File: src/rtl/pcm_frame_sched_if.sv
// rtl/pcm_frame_sched_if.sv - PCM input, packet BRAM write, and Ethernet handoff signals of the frame scheduler
interface pcm_frame_sched_if #(
    parameter int ADDR_W = 10
) ();
    logic              pcm_stb;
    logic [15:0]       pcm_l;
    logic [15:0]       pcm_r;
    logic              bram_wr_en;
    logic [ADDR_W-1:0] bram_wr_addr;
    logic [7:0]        bram_wr_data;
    logic              eth_start;
    logic              eth_busy;
    logic              eth_bank;
    logic [7:0]        frame_seq;
    logic [7:0]        drop_cnt;
    logic              overrun;
    logic              tx_timeout;

    // Sample source / transmitter side
    modport master (
        output pcm_stb, pcm_l, pcm_r, eth_busy,
        input  bram_wr_en, bram_wr_addr, bram_wr_data, eth_start, eth_bank,
               frame_seq, drop_cnt, overrun, tx_timeout
    );

    // Scheduler side
    modport slave (
        input  pcm_stb, pcm_l, pcm_r, eth_busy,
        output bram_wr_en, bram_wr_addr, bram_wr_data, eth_start, eth_bank,
               frame_seq, drop_cnt, overrun, tx_timeout
    );
endinterface

File: src/rtl/pcm_frame_sched.sv
// rtl/pcm_frame_sched.sv - ping-pong stereo PCM frame scheduler feeding the Ethernet transmitter
module pcm_frame_sched #(
    parameter int HDR_LEN = 14,
    parameter int PAIRS   = 28,
    parameter int ADDR_W  = 10,
    parameter int BUSY_TO = 15
) (
    input  logic            clk,
    input  logic            rst,
    pcm_frame_sched_if.slave bus
);
    localparam int OFF_W = ADDR_W - 1;
    localparam int PC_W  = $clog2(PAIRS + 1);
    localparam int TO_W  = $clog2(BUSY_TO + 1);
    localparam logic [OFF_W-1:0] HDR_OFF = OFF_W'(HDR_LEN);

    if (HDR_LEN + 4 * PAIRS > (1 << (ADDR_W - 1))) begin : g_len_check
        $error("pcm_frame_sched: header plus payload does not fit in one bank");
    end

    typedef enum logic [2:0] {W_IDLE, W0, W1, W2, W3, W_NEXT} w_state_t;
    typedef enum logic [1:0] {TX_IDLE, TX_START, TX_WAIT_BUSY, TX_WAIT_DONE} tx_state_t;

    w_state_t          w_q, w_d;
    tx_state_t         tx_q, tx_d;
    logic              wr_bank_q, wr_bank_d;
    logic [OFF_W-1:0]  offset_q, offset_d;
    logic [PC_W-1:0]   pair_cnt_q, pair_cnt_d;
    logic              pending_q, pending_d;
    logic              eth_bank_q, eth_bank_d;
    logic [7:0]        frame_seq_q, frame_seq_d;
    logic [7:0]        drop_cnt_q, drop_cnt_d;
    logic [15:0]       l_q, l_d, r_q, r_d;
    logic [TO_W-1:0]   to_cnt_q, to_cnt_d;

    logic              wr_en_c;
    logic [ADDR_W-1:0] wr_addr_c;
    logic [7:0]        wr_data_c;
    logic              overrun_c;
    logic              pending_set, pending_clr;
    logic              start_c, timeout_c;
    logic              tx_free;

    // The writer may only hand off when nothing is queued and the transmitter is, or is just becoming, idle.
    assign tx_free = !pending_q &&
                     (tx_q == TX_IDLE || (tx_q == TX_WAIT_DONE && !bus.eth_busy));

    always_comb begin
        w_d         = w_q;
        wr_bank_d   = wr_bank_q;
        offset_d    = offset_q;
        pair_cnt_d  = pair_cnt_q;
        eth_bank_d  = eth_bank_q;
        drop_cnt_d  = drop_cnt_q;
        l_d         = l_q;
        r_d         = r_q;
        wr_en_c     = 1'b0;
        wr_addr_c   = '0;
        wr_data_c   = '0;
        pending_set = 1'b0;
        overrun_c   = bus.pcm_stb && (w_q != W_IDLE);
        case (w_q)
            W_IDLE: begin
                if (bus.pcm_stb) begin
                    l_d = bus.pcm_l;
                    r_d = bus.pcm_r;
                    w_d = W0;
                end
            end
            W0: begin
                wr_en_c   = 1'b1;
                wr_addr_c = {wr_bank_q, offset_q};
                wr_data_c = l_q[7:0];
                w_d       = W1;
            end
            W1: begin
                wr_en_c   = 1'b1;
                wr_addr_c = {wr_bank_q, offset_q + OFF_W'(1)};
                wr_data_c = l_q[15:8];
                w_d       = W2;
            end
            W2: begin
                wr_en_c   = 1'b1;
                wr_addr_c = {wr_bank_q, offset_q + OFF_W'(2)};
                wr_data_c = r_q[7:0];
                w_d       = W3;
            end
            W3: begin
                wr_en_c   = 1'b1;
                wr_addr_c = {wr_bank_q, offset_q + OFF_W'(3)};
                wr_data_c = r_q[15:8];
                w_d       = W_NEXT;
            end
            W_NEXT: begin
                w_d = W_IDLE;
                if (pair_cnt_q == PC_W'(PAIRS - 1)) begin
                    offset_d   = HDR_OFF;
                    pair_cnt_d = '0;
                    if (tx_free) begin
                        pending_set = 1'b1;
                        eth_bank_d  = wr_bank_q;
                        wr_bank_d   = ~wr_bank_q;
                    end else begin
                        // Whole frame discarded; the same bank is refilled from the header.
                        overrun_c = 1'b1;
                        if (drop_cnt_q != 8'hFF) drop_cnt_d = drop_cnt_q + 8'd1;
                    end
                end else begin
                    offset_d   = offset_q + OFF_W'(4);
                    pair_cnt_d = pair_cnt_q + PC_W'(1);
                end
            end
            default: w_d = W_IDLE;
        endcase
    end

    always_comb begin
        tx_d        = tx_q;
        to_cnt_d    = to_cnt_q;
        frame_seq_d = frame_seq_q;
        start_c     = 1'b0;
        timeout_c   = 1'b0;
        pending_clr = 1'b0;
        case (tx_q)
            TX_IDLE: begin
                if (pending_q) tx_d = TX_START;
            end
            TX_START: begin
                start_c     = 1'b1;
                pending_clr = 1'b1;
                frame_seq_d = frame_seq_q + 8'd1;
                to_cnt_d    = '0;
                tx_d        = TX_WAIT_BUSY;
            end
            TX_WAIT_BUSY: begin
                if (bus.eth_busy) begin
                    tx_d = TX_WAIT_DONE;
                end else if (to_cnt_q == TO_W'(BUSY_TO - 1)) begin
                    timeout_c = 1'b1;
                    tx_d      = TX_IDLE;
                end else begin
                    to_cnt_d = to_cnt_q + TO_W'(1);
                end
            end
            TX_WAIT_DONE: begin
                if (!bus.eth_busy) tx_d = TX_IDLE;
            end
            default: tx_d = TX_IDLE;
        endcase
    end

    assign pending_d = pending_set ? 1'b1 : (pending_clr ? 1'b0 : pending_q);

    always_ff @(posedge clk) begin
        if (rst) begin
            w_q         <= W_IDLE;
            tx_q        <= TX_IDLE;
            wr_bank_q   <= 1'b0;
            offset_q    <= HDR_OFF;
            pair_cnt_q  <= '0;
            pending_q   <= 1'b0;
            eth_bank_q  <= 1'b0;
            frame_seq_q <= '0;
            drop_cnt_q  <= '0;
            l_q         <= '0;
            r_q         <= '0;
            to_cnt_q    <= '0;
        end else begin
            w_q         <= w_d;
            tx_q        <= tx_d;
            wr_bank_q   <= wr_bank_d;
            offset_q    <= offset_d;
            pair_cnt_q  <= pair_cnt_d;
            pending_q   <= pending_d;
            eth_bank_q  <= eth_bank_d;
            frame_seq_q <= frame_seq_d;
            drop_cnt_q  <= drop_cnt_d;
            l_q         <= l_d;
            r_q         <= r_d;
            to_cnt_q    <= to_cnt_d;
        end
    end

    assign bus.bram_wr_en   = wr_en_c;
    assign bus.bram_wr_addr = wr_addr_c;
    assign bus.bram_wr_data = wr_data_c;
    assign bus.eth_start    = start_c;
    assign bus.eth_bank     = eth_bank_q;
    assign bus.frame_seq    = frame_seq_q;
    assign bus.drop_cnt     = drop_cnt_q;
    assign bus.overrun      = overrun_c;
    assign bus.tx_timeout   = timeout_c;
endmodule

File: src/flat_wrapper.sv
// flat-port wrapper written by rule: the top's interface ports become plain ports
module pcm_frame_sched_flat 
#(
    parameter int HDR_LEN = 14,
    parameter int PAIRS   = 28,
    parameter int ADDR_W  = 10,
    parameter int BUSY_TO = 15
)
  (clk, rst, bus_pcm_stb, bus_pcm_l, bus_pcm_r, bus_eth_busy, bus_bram_wr_en, bus_bram_wr_addr, bus_bram_wr_data, bus_eth_start, bus_eth_bank, bus_frame_seq, bus_drop_cnt, bus_overrun, bus_tx_timeout);
  pcm_frame_sched_if #(.ADDR_W(ADDR_W)) bus_i ();
  input  logic clk;
  input  logic rst;
  input wire logic [$bits(bus_i.pcm_stb)-1:0] bus_pcm_stb;
  input wire logic [$bits(bus_i.pcm_l)-1:0] bus_pcm_l;
  input wire logic [$bits(bus_i.pcm_r)-1:0] bus_pcm_r;
  input wire logic [$bits(bus_i.eth_busy)-1:0] bus_eth_busy;
  output wire logic [$bits(bus_i.bram_wr_en)-1:0] bus_bram_wr_en;
  output wire logic [$bits(bus_i.bram_wr_addr)-1:0] bus_bram_wr_addr;
  output wire logic [$bits(bus_i.bram_wr_data)-1:0] bus_bram_wr_data;
  output wire logic [$bits(bus_i.eth_start)-1:0] bus_eth_start;
  output wire logic [$bits(bus_i.eth_bank)-1:0] bus_eth_bank;
  output wire logic [$bits(bus_i.frame_seq)-1:0] bus_frame_seq;
  output wire logic [$bits(bus_i.drop_cnt)-1:0] bus_drop_cnt;
  output wire logic [$bits(bus_i.overrun)-1:0] bus_overrun;
  output wire logic [$bits(bus_i.tx_timeout)-1:0] bus_tx_timeout;
  assign bus_i.pcm_stb = bus_pcm_stb;
  assign bus_i.pcm_l = bus_pcm_l;
  assign bus_i.pcm_r = bus_pcm_r;
  assign bus_i.eth_busy = bus_eth_busy;
  assign bus_bram_wr_en = bus_i.bram_wr_en;
  assign bus_bram_wr_addr = bus_i.bram_wr_addr;
  assign bus_bram_wr_data = bus_i.bram_wr_data;
  assign bus_eth_start = bus_i.eth_start;
  assign bus_eth_bank = bus_i.eth_bank;
  assign bus_frame_seq = bus_i.frame_seq;
  assign bus_drop_cnt = bus_i.drop_cnt;
  assign bus_overrun = bus_i.overrun;
  assign bus_tx_timeout = bus_i.tx_timeout;
  pcm_frame_sched #(.HDR_LEN(HDR_LEN), .PAIRS(PAIRS), .ADDR_W(ADDR_W), .BUSY_TO(BUSY_TO)) u_core (.clk(clk), .rst(rst), .bus(bus_i));
endmodule
File: config.mk
export PLATFORM = asap7
export DESIGN_NAME = pcm_frame_sched_flat
export DESIGN_NICKNAME = d
export VERILOG_FILES = /design/src/rtl/pcm_frame_sched_if.sv /design/src/rtl/pcm_frame_sched.sv /design/src/flat_wrapper.sv
export SDC_FILE = /design/constraint.sdc
export NUM_CORES = 1
export LEC_CHECK = 0
export CAP_MARGIN = 20
export CORE_MARGIN = 1
export CORE_UTILIZATION = 40
export CORNER = TC
export DETAILED_ROUTE_END_ITERATION = 7
export DONT_BUFFER_PORTS = 1
export SLEW_MARGIN = 0
export SYNTH_ARGS = -nofsm -noshare
export SYNTH_HDL_FRONTEND = slang
export SYNTH_SLANG_ARGS = --single-unit
File: constraint.sdc
# times in ps, capacitances in fF
create_clock -name clk -period 540 [get_ports clk]
set_input_delay 81 -clock clk [delete_from_list [all_inputs] [get_ports clk]]
set_output_delay 81 -clock clk [all_outputs]
set_load 1 [all_outputs]
After elaboration in Yosys (flattened, before gate mapping) --
Cells that the tools add are included.
Cells by class: $add $sub $neg 8, $mul 0, div/mod/pow operators 0, $lt $le $gt $ge 0, equal/unequal tests 17, shifts and indexed selects 0, multiplexer cells 27, bitwise logic cells 2, reduce and logical (&&, ||, !) cells 17
Operator list (count):
- $pmux W10 S4 | 1
- $pmux W8 S4 | 1
- $add A9 B2 Y9 const B | 2
- $add A8 B1 Y8 const B | 2
- $pmux W3 S5 | 1
- $mux W1 | 13
- $add A9 B1 Y9 const B | 1
- $add A9 B3 Y9 const B | 1
- $mux W9 | 1
- $reduce_and A3 Y1 | 3
- $mux W2 | 4
- $mux W4 | 2
- $ne A2 B2 Y1 const B | 4
- $ne A8 B8 Y1 const B | 1
- $pmux W2 S4 | 1
- $pmux W4 S2 | 1
- $eq A3 B2 Y1 const B | 2
- $eq A3 B3 Y1 const B | 2
- $add A5 B1 Y5 const B | 1
- $eq A5 B5 Y1 const B | 1
- $mux W5 | 1
- $add A4 B1 Y4 const B | 1
- $eq A2 B2 Y1 const B | 2
- $eq A4 B4 Y1 const B | 1
- 16 further kinds | 21
Storage, ports and cells: register bits 74, latch bits 0, bits in writable memories 0, ROM bits 0, output and inout bits 39, logic and storage cells 83, memories kept 0

Longest topological paths before layout --
Gate-level depths: netlist of run 1.
depth in word-level cells 8, depth in mapped cells 7, mapped depth without buffers 5

Worst setup path after synthesis of run 1 --
OpenSTA, ideal clock, no wires.
kind flip-flop to output port, start register u_core.offset_q[3], end output bus_bram_wr_addr[8], data arrival time 254.7 ps, data required time 459.0 ps, slack 204.3 ps, cell stages (with the launch flop) 7, buffers on the path 1, cells stage by stage DFFHQNx1 -> BUFx2 -> OR4x1 -> OR3x1 -> OR3x1 -> OA211x2 -> AOI21x1
On the way: word-level cells in the longest chain between the ends 2
Ends and longest elaborated chain:
- start: declaration | RTL line pcm_frame_sched.sv:27 | logic [OFF_W-1:0] offset_q, offset_d;
- start signal: assignment | RTL line pcm_frame_sched.sv:172 | offset_q <= offset_d;
- $add A9 B2 Y9 (tied with other cells) | RTL line pcm_frame_sched.sv:90 | wr_addr_c = {wr_bank_q, offset_q + OFF_W'(3)};
- $pmux W10 S4 (*) | RTL line pcm_frame_sched.sv:62 | case (w_q)
- end: declaration | RTL line flat_wrapper.sv:18 | output wire logic [$bits(bus_i.bram_wr_addr)-1:0] bus_bram_wr_addr;
Every way passes the cells marked *; elsewhere a longest branch is shown, timed or not.

Worst setup path in the final report of run 1 --
start register u_core.w_q[0], end output bus_bram_wr_addr[9]
On the way: word-level cells in the longest chain between the ends 2
Ends and longest elaborated chain:
- start: declaration | RTL line pcm_frame_sched.sv:24 | w_state_t w_q, w_d;
- start signal: assignment | RTL line pcm_frame_sched.sv:169 | w_q <= w_d;
- $eq A3 B3 Y1 (tied with other cells) | RTL line pcm_frame_sched.sv:62
- $pmux W10 S4 (*) | RTL line pcm_frame_sched.sv:62
Marks and branches as above.

==> metrics.md, run 1 <==
| Metric | Value |
|---|---|
| Worst Path Max Fanout | `13` |
| # diodes | `0` |
| Int Pwr | `0.297 mW` |
| Share of cells above drive strength 1 | `0.289` |
| Status | `finished, final reports clean` |
| DRC Markers | `0` |
| Vias/cell | `7.34` |
| Critical path startpoint | `u_core.w_q[0]` |
| Worst path bufs/invs | `1` |
| Crit end category | `output pin` |
| Slowest library cell on the worst path | `DFFHQNx1` |
| Crit-path max cell delay | `between 90 and 100 ps` |
| Final slew viol count | `0` |
| Max Freq | `2.04 GHz` |
| Area leader, netlist | `DFFHQNx1` |
| Initial Utilization | `0.411` |
| Synth Warn # | `1` |
| Die H | `13.6 um` |
| Launching point of the worst reg2reg path | `u_core.w_q[0]` |
| Final min period | `~490 ps` |
| Post-synth cell types | `25` |
| Worst vdd ir | `2.43 mV` |
| Post-Synthesis Cells | `412` |
| Setup bufs post-CTS | `0` |
| Synth Register Bits | `73` |
| Die area | `184 sq um` |
| Routed length per placed instance | `around 2.1 um` |
| Vias in the first global route | `3338` |
| First-pass GRT wire length | `approximately 1600 um` |
| CTS tree | `done` |
| Buffers on Ports | `0` |
| DP Wirelength | `741 um` |
| RSZ-0062 raised after global routing | `false` |
| Clk_skew | `approximately 4.0 ps` |
| Lkg Pwr | `slightly above 50 nW` |
| CP Launch Type | `flip-flop` |
| HP Start | `rst` |
| Via count | `roughly 3600` |
| Worst hold path type | `input port to flip-flop` |
| Pwr/cell area | `between 6000 and 7000 nW/um^2` |
| Post-Syn Area | `53.6 sq um` |
| Most numerous cell in the Yosys netlist | `DFFHQNx1` |
| Synthesized net count | `448` |
| Hold Crit Depth | `1` |
| M3 wire length | `446 um` |
| Primary FF master, synth | `DFFHQNx1` |
| Core footprint | `130 sq um` |
| Family with the most delay on the worst path | `simple AND/OR/NAND/NOR gates` |
| IO Pins | `75` |
| Share of the synthesized area in the top cell type | `0.397` |
| Cts bufs inserted | `9` |
| Die width | `13.6 um` |
| Fillcell total | `681` |
| Final setup vio count | `0` |
| R2R depth | `5` |
| Psw | `0.0984 mW` |
| # rows | `between 40 and 50` |
| WL final | `roughly 1000 um` |
| Flop pwr share | `0.459` |
| Post-route ant nets | `0` |
| RePlAce Congestion | `roughly 0.54` |
| Period utilization | `0.906` |
| Largest net degree at the start of global routing | `65` |
| DRT M2 WL | `425 um` |
| Hold Buf Count CTS | `0` |
| Skew-Pair Late Insertion Delay | `64 ps` |
| Worst EP required | `459 ps` |
| Fin Setup TNS | `0 ps` |
| M4 wire len | `approximately 94 um` |
| P&R area growth vs syn | `6.37%` |
| Clk buf depth | `2` |
| Switching share of power | `0.249` |
| Num Clock Sinks | `73` |
| GRT Resource Usage Total | `0.0716` |
| Rel. slew slack | `0.382` |
| Worst path arrival time | `~400 ps` |
| Async set or reset register ratio after synthesis | `0` |
| Worst-margin pin slew | `~200 ps` |
| Clock transition at path regs | `24 ps` |
| WS Path Type | `flip-flop to output pin` |
| 1st-pass router iterations | `2` |
| GRT overflow | `0` |
| Seq/Total Area, Yosys | `0.397` |
| Finished Core Util | `0.437` |
| Initial drt markers | `72` |
| CTS Root Cell | `BUFx4` |
| Average size of a mapped cell | `~0.13 sq um` |
| H-tree levels | `3` |
| Post_cts resized | `0` |
| Power share of the combinational group | `0.151` |
| Top post-synthesis cells by area | `DFFHQNx1, NAND2x1, OA211x2` |
| Commonest cells post-synth | `DFFHQNx1, NAND2x1, OA211x2` |
| Critical path depth | `5` |
| Nets@finish | `roughly 440` |
| Final Hold Vio Count | `0` |
| Clock power share | `0.390` |
| Max-cap violations | `0` |
| Worst-path cell chain | `INVx1 > OR3x1 > NAND2x1 > OR2x2 > AND2x2` |
kinds of logic after synthesis:
| family | after synthesis | share of synthesized area |
|---|---|---|
| buffers and inverters | 60 | 0.0645 |
| DFF | 73 | 0.397 |
| AOI/OAI and AO/OA | 110 | 0.236 |
| xor gates and xnor gates | 14 | 0.0419 |
| and+or+nand+nor | 155 | 0.260 |
cell usage in the layout, fill, tap and decap left out:
cell      instances
OAI21x1          21
OAI22x1           9
OR2x2            14
AND4x1            1
AO32x1            4
AO22x1            1
BUFx24            3
DFFHQNx1         73
OR5x1             6
AND2x2           19
OA22x2            4
AND3x1           19
AO21x1           16
AOI21x1           8
INVx1            34
BUFx2             1
NAND2x1          52
OA211x2          39
OA21x2            8
BUFx10            1
INVx3             1
AND5x1            1
XNOR2x2           8
BUFx3             4
XOR2x2            6
BUFx4             9
OR4x1            12
NOR2x1            6
OR3x1            25
flip-flops by register name, summed over array words and instances (netlist names), 2 cells and up:
signal,flops
u_core.bus.drop_cnt,8
u_core.bus.frame_seq,8
u_core.l_q,16
u_core.offset_q,8
u_core.pair_cnt_q,5
u_core.r_q,16
u_core.to_cnt_q,4
u_core.tx_q,2
u_core.w_q,3
power groups by stage:
stage	registers (mW)	clock network (mW)	logic, mW
floorplan	0.187	0	0.0560
global placement	0.189	0	0.0593
detailed placement	0.189	0	0.0595
CTS	0.182	0.156	0.0597
global route	0.182	0.161	0.0634
finish	0.182	0.154	0.0596
per-layer routing:
layer | GRT usage | part of all wire | vias to the layer above
M1 | - | - | 1418
M2 | 0.162 | 0.41 | 1920
M3 | 0.120 | 0.43 | 176
M4 | 0.0354 | 0.090 | 75
M5 | 0.0386 | 0.075 | 0
M6 | 0 | 0 | 0
M7 | 0 | 0 | -
cell type report:
class                      count  area (sq um)  area share
inverter                      34          1.49      0.0261
multi-input combinational    279          28.8       0.506
clock buffer                  14          2.51      0.0440
clock inverter                 1        0.0729     0.00128
tap                           84          2.45      0.0430
sequential                    73          21.3       0.373
timing repair buffer           4         0.350     0.00614
path summary, 6_finish.rpt:
check | to | slack, ps
max | bus_bram_wr_addr[9] | 51
min | u_core.pair_cnt_q[4] | 10
max reg2reg | u_core.bus.drop_cnt[5] | 186
min reg2reg | u_core.bus.drop_cnt[7] | 56
stage by stage:
| stage | setup slack [ps] | cells | cell area, sq um | hold WS, ps | power, mW |
|---|---|---|---|---|---|
| after floorplan | 204 | 412 | 53.6 | 55.3 | 0.243 |
| final | 50.7 | 489 | 57.0 | 9.81 | 0.396 |
| after detailed placement | 122 | 474 | 54.4 | 56.2 | 0.248 |
| after CTS | 51.6 | 489 | 57.0 | 5.82 | 0.398 |
| after global placement | 126 | 474 | 54.4 | 56.6 | 0.248 |
| after global routing | 29.1 | 489 | 57.0 | 3.88 | 0.407 |
Power figures use the tool's default switching activity.
==> run 2, diff against run 1 <==
--- a/config.mk
+++ b/config.mk
@@ -11,6 +11,7 @@
 export CORNER = TC
 export DETAILED_ROUTE_END_ITERATION = 7
 export DONT_BUFFER_PORTS = 1
+export MAX_ROUTING_LAYER = M5
 export SLEW_MARGIN = 0
 export SYNTH_ARGS = -nofsm -noshare
 export SYNTH_HDL_FRONTEND = slang
==> metrics.md, run 2 (synthesized netlist as in run 1, its figures left out) <==
| Metric | Value |
|---|---|
| Buffers on Ports | `0` |
| Crit end category | `output pin` |
| DP Wirelength | `740 um` |
| Crit-path max cell delay | `95 ps` |
| Nets@finish | `437` |
| WHS | `approximately 9.5 ps` |
| Max Freq | `2.06 GHz` |
| Post-route ant nets | `0` |
| DRT M2 WL | `404 um` |
| Cts bufs inserted | `9` |
| Status | `finished, final reports clean` |
| Share of cells above drive strength 1 | `0.289` |
| Worst vdd ir | `2.14 mV` |
| GRT overflow | `0` |
| Power share of the combinational group | `0.166` |
| # rows | `42` |
| Core footprint | `130 sq um` |
| Worst EP required | `around 460 ps` |
| Post_cts resized | `0` |
| 1st-pass router iterations | `3` |
| Period utilization | `0.899` |
| Psw | `0.0969 mW` |
| Skew-Pair Late Insertion Delay | `64 ps` |
| Max-cap violations | `0` |
| RSZ-0062 raised after global routing | `false` |
| Worst path bufs/invs | `1` |
| GRT Resource Usage Total | `0.0929` |
| WS Path Type | `flip-flop to output pin` |
| Vias in the first global route | `3332` |
| Commonest non-fill, non-tap cells in the layout | `DFFHQNx1, NAND2x1, OA211x2` |
| Routed length per placed instance | `2.10 um` |
| Flop pwr share | `0.510` |
| Hold Buf Count CTS | `0` |
| Worst path arrival time | `404 ps` |
| Final slew viol count | `0` |
| H-tree levels | `3` |
| Die width | `13.6 um` |
| CP Launch Type | `flip-flop` |
| DRC Markers | `0` |
| Via count | `approximately 3500` |
| Switching share of power | `0.272` |
| IO Pins | `75` |
| Multi-input logic area | `between 20 and 30 sq um` |
| Final min period | `485 ps` |
| Clk buf depth | `2` |
| Register area | `between 20 and 25 sq um` |
| First-pass GRT wire length | `1620 um` |
| Worst-margin pin slew | `192 ps` |
| Int Pwr | `0.260 mW` |
| RePlAce Congestion | `0.579` |
| Die H | `13.6 um` |
| Slowest library cell on the worst path | `DFFHQNx1` |
| Top Registers | `u_core.l_q (16), u_core.r_q (16)` |
| Commonest non-fill, non-tap cell in the layout | `DFFHQNx1` |
| WL final | `1030 um` |
| Pwr/cell area | `6340 nW/um^2` |
| Vias/cell | `7.25` |
| Final Hold Vio Count | `0` |
| Worst-path cell chain | `INVx1 > OR3x1 > NAND2x1 > OR2x2 > AND2x2` |
| CTS tree | `done` |
| Die area | `between 150 and 200 sq um` |
| Fillcell total | `635` |
| Clk_skew | `between 4 and 5 ps` |
| Num Clock Sinks | `73` |
| Worst hold path type | `input port to flip-flop` |
| Lkg Pwr | `49.6 nW` |
| CTS Root Cell | `BUFx4` |
| Family with the most delay on the worst path | `simple AND/OR/NAND/NOR gates` |
| Final setup vio count | `0` |
| Worst Path Max Fanout | `13` |
| Fin Setup TNS | `0 ps` |
| M4 wire len | `between 100 and 150 um` |
| # diodes | `0` |
| Rel. slew slack | `0.401` |
| Setup bufs post-CTS | `0` |
| Clock power share | `0.324` |
| M3 wire length | `445 um` |
| P&R area growth vs syn | `4.98%` |
| Clock transition at path regs | `25 ps` |
| Initial drt markers | `115` |
| Largest net degree at the start of global routing | `65` |
| Initial Utilization | `0.411` |
## run 2: final timing paths
check | slack (ps) | from | cells after the start | to
worst min register to register | 56 | u_core.bus.drop_cnt[7] | 1 | u_core.bus.drop_cnt[7]
worst min-delay path | 9 | rst | 1 | u_core.pair_cnt_q[4]
worst max register to register | 187 | u_core.w_q[0] | 5 | u_core.bus.drop_cnt[5]
worst max-delay path | 55 | u_core.w_q[0] | 5 | bus_bram_wr_addr[9]
## run 2: power by group through the flow
stage / combinational [mW] / clock (mW) / sequential [mW]
6_report: 0.0592 / 0.116 / 0.182
5_1_grt: 0.0632 / 0.122 / 0.182
4_1_cts: 0.0597 / 0.118 / 0.182
3_5_place_dp: 0.0594 / 0 / 0.189
3_3_place_gp: 0.0593 / 0 / 0.189
2_1_floorplan: 0.0560 / 0 / 0.187
## run 2: layout make-up
cell class,count,area share
clock buffer,12,0.0283
clock inverter,3,0.00441
inverter,34,0.0264
multi-input combinational,279,0.513
sequential,73,0.378
tap,84,0.0435
timing repair buffer,4,0.00622
## run 2: through the flow
step	instance area, sq um	total power, mW	utilization	setup slack, ps	cells
after floorplan	53.6	0.243	-	204	412
after global placement	54.4	0.248	0.417	126	474
after detailed placement	54.4	0.248	0.417	121	474
after CTS	56.2	0.359	0.431	47.2	489
after global routing	56.2	0.368	0.431	26.6	489
final	56.2	0.357	0.431	54.7	489
## run 2: worst register-to-register path, delay by kind of cell (launching register included)
kind	cells	stage delay [ps]
compound gates	1	13
simple gates	4	236
flops	1	91
## run 2: per-layer routing
metal | track usage | up-vias | part of all wire
M1 | - | 1418 | -
M2 | 0.158 | 1876 | 0.39
M3 | 0.121 | 179 | 0.43
M4 | 0.0407 | 70 | 0.10
M5 | 0.0356 | 0 | 0.069
M6 | - | 0 | 0
M7 | - | - | 0
==> run 3, diff against run 2 <==
--- a/config.mk
+++ b/config.mk
@@ -5,6 +5,7 @@
 export SDC_FILE = /design/constraint.sdc
 export NUM_CORES = 1
 export LEC_CHECK = 0
+export ABC_AREA = 1
 export CAP_MARGIN = 20
 export CORE_MARGIN = 1
 export CORE_UTILIZATION = 40
==> metrics.md, run 3 <==
| Metric | Value |
|---|---|
| Period utilization | `0.792` |
| Adder-Cell Fraction of Synth Area | `0` |
| Hold Buf Count CTS | `0` |
| Synth Register Bits | `73` |
| Placed Cells | `between 500 and 600` |
| Buffers on Ports | `0` |
| Routed length per placed instance | `2.01 um` |
| Worst-margin pin slew | `~180 ps` |
| Commonest non-fill, non-tap cells in the layout | `NAND2x1, DFFHQNx1, INVx1` |
| Largest family of logic cells by synthesized area | `simple AND/OR/NAND/NOR gates` |
| Largest net degree at the start of global routing | `47` |
| Worst path arrival time | `347 ps` |
| Post-synthesis xor/xnor area fraction | `0.0298` |
| Final Hold Vio Count | `0` |
| R2R depth | `5` |
| # diodes | `0` |
| Setup bufs post-CTS | `0` |
| Setup ws final | `between 100 and 150 ps` |
| Seq/Total Area, Yosys | `0.359` |
| RR Endpoint | `u_core.r_q[8]` |
| Rel. slew slack | `0.448` |
| Int Pwr | `approximately 0.25 mW` |
| IO Pins | `75` |
| Worst Setup EP | `bus_bram_wr_addr[2]` |
| Crit end category | `output pin` |
| Top post-synthesis cells by area | `DFFHQNx1, NAND2x1, OA211x2` |
| P&R area growth vs syn | `4.99%` |
| Critical path startpoint | `u_core.w_q[1]` |
| Lkg Pwr | `~53 nW` |
| GRT overflow | `0` |
| WL final | `1120 um` |
| 1st-pass router iterations | `4` |
| Fin area | `62.2 sq um` |
| Die H | `14.2 um` |
| Clk_skew | `3.79 ps` |
| Synthesized net count | `507` |
| Max Freq | `2.34 GHz` |
| Worst Path Max Fanout | `13` |
| Via count | `3907` |
| Flop pwr share | `0.522` |
| Initial drt markers | `101` |
| Post_cts resized | `0` |
| Die area | `201 sq um` |
| Post-Synthesis Cells | `between 400 and 500` |
| Post-synth cell types | `33` |
| Hold Crit Depth | `1` |
| Worst hold path type | `input port to flip-flop` |
| Clock transition at path regs | `24 ps` |
| Compound-Gate Fraction of Synth Area | `0.252` |
| Initial Utilization | `0.413` |
| Vias/cell | `7.00` |
| Share of the synthesized area in the top cell type | `0.359` |
| Synth Warn # | `1` |
| Max-cap violations | `0` |
| Fin Setup TNS | `0 ps` |
| Clk buf depth | `2` |
| WS Path Type | `flip-flop to output pin` |
| Power share of the combinational group | `0.141` |
| First-pass GRT wire length | `1770 um` |
| Status | `finished, final reports clean` |
| Final setup vio count | `0` |
| Core footprint | `144 sq um` |
| Primary FF master, synth | `DFFHQNx1` |
| Post-synthesis simple-gate area fraction | `0.274` |
| Average size of a mapped cell | `roughly 0.13 sq um` |
| CTS Root Cell | `BUFx4` |
| Pwr Total | `between 0.3 and 0.4 mW` |
| R2R setup slack | `208 ps` |
| Pwr/cell area | `5600 nW/um^2` |
| # rows | `44` |
| Final min period | `428 ps` |
| Vias in the first global route | `3679` |
| CTS tree | `done` |
| CP Launch Type | `flip-flop` |
| Die width | `14.2 um` |
| Launching point of the worst reg2reg path | `u_core.w_q[1]` |
| RePlAce Congestion | `0.592` |
| Top Registers | `u_core.l_q (16), u_core.r_q (16)` |
| Async set or reset register ratio after synthesis | `0` |
| Num Clock Sinks | `73` |
| DP Area | `60.4 sq um` |
| WHS | `6.21 ps` |
| DRC Markers | `0` |
| Final slew viol count | `0` |
| Post-Syn Area | `59.3 sq um` |
| Switching share of power | `0.276` |
| Finished Core Util | `0.433` |
| Most numerous cell in the Yosys netlist | `NAND2x1` |
| Worst Setup Slack post-DPL | `181 ps` |
| Commonest cells post-synth | `NAND2x1, DFFHQNx1, INVx1` |
| GRT Resource Usage Total | `0.0919` |
| Area leader, netlist | `DFFHQNx1` |
| RSZ-0062 raised after global routing | `false` |
| Nets@finish | `501` |
| Share of cells above drive strength 1 | `0.228` |
| H-tree levels | `3` |
| Commonest non-fill, non-tap cell in the layout | `NAND2x1` |
| Worst EP required | `459 ps` |
| Cts bufs inserted | `9` |
| Psw | `0.0960 mW` |
| Worst vdd ir | `1.38 mV` |
| Skew-Pair Late Insertion Delay | `64 ps` |
| Post-route ant nets | `0` |
| Post-Layout Cell Count | `around 560` |
| DP Wirelength | `roughly 830 um` |
| Clock power share | `0.337` |
[run 3: kinds of logic (layout without fill, tap and decap cells)]
| group | Yosys count | count (layout) |
|---|---|---|
| DFF | 73 | 73 |
| xor gates and xnor gates | 11 | 11 |
| AOI/OAI and AO/OA | 131 | 131 |
| buffers and inverters | 89 | 88 |
| and+or+nand+nor | 167 | 167 |
[run 3: final cells by class]
type	count	area (sq um)
clock inverter	3	0.248
tap	88	2.57
clock buffer	13	1.62
multi-input combinational	309	33.0
sequential	73	21.3
fill	735	81.5
inverter	70	3.37
timing repair buffer	2	0.175
[run 3: power by group through the flow]
stage,Sequential (mW),Combinational [mW],Clock (mW)
after CTS,0.182,0.0494,0.120
after floorplan,0.187,0.0474,0
after detailed placement,0.188,0.0492,0
after global routing,0.183,0.0520,0.125
final,0.182,0.0491,0.118
after global placement,0.189,0.0488,0
[run 3: how the worst min path moves through the flow]
stage	startpoint	endpoint	slack [ps]
after floorplan	u_core.offset_q[1]	u_core.offset_q[1]	62
after global placement	u_core.offset_q[1]	u_core.offset_q[1]	65
after detailed placement	u_core.offset_q[1]	u_core.offset_q[1]	65
after CTS	rst	u_core.bus.drop_cnt[1]	4
after global routing	rst	u_core.bus.drop_cnt[1]	1
final	rst	u_core.bus.drop_cnt[1]	6
[run 3: per-layer routing]
layer  track usage  up-vias  routed length, um
M1               -     1557                  -
M2           0.149     2098                435
M3           0.132      197                512
M4          0.0379       55                118
M5          0.0292        0                 56
M6               -        0                  0
M7               -        -                  0
[run 3: critical path, stage by stage (launching register included)]
cell	delay [ps]
DFFHQNx1	84
AND3x1	73
NOR2x1	51
INVx2	35
AO32x1	39
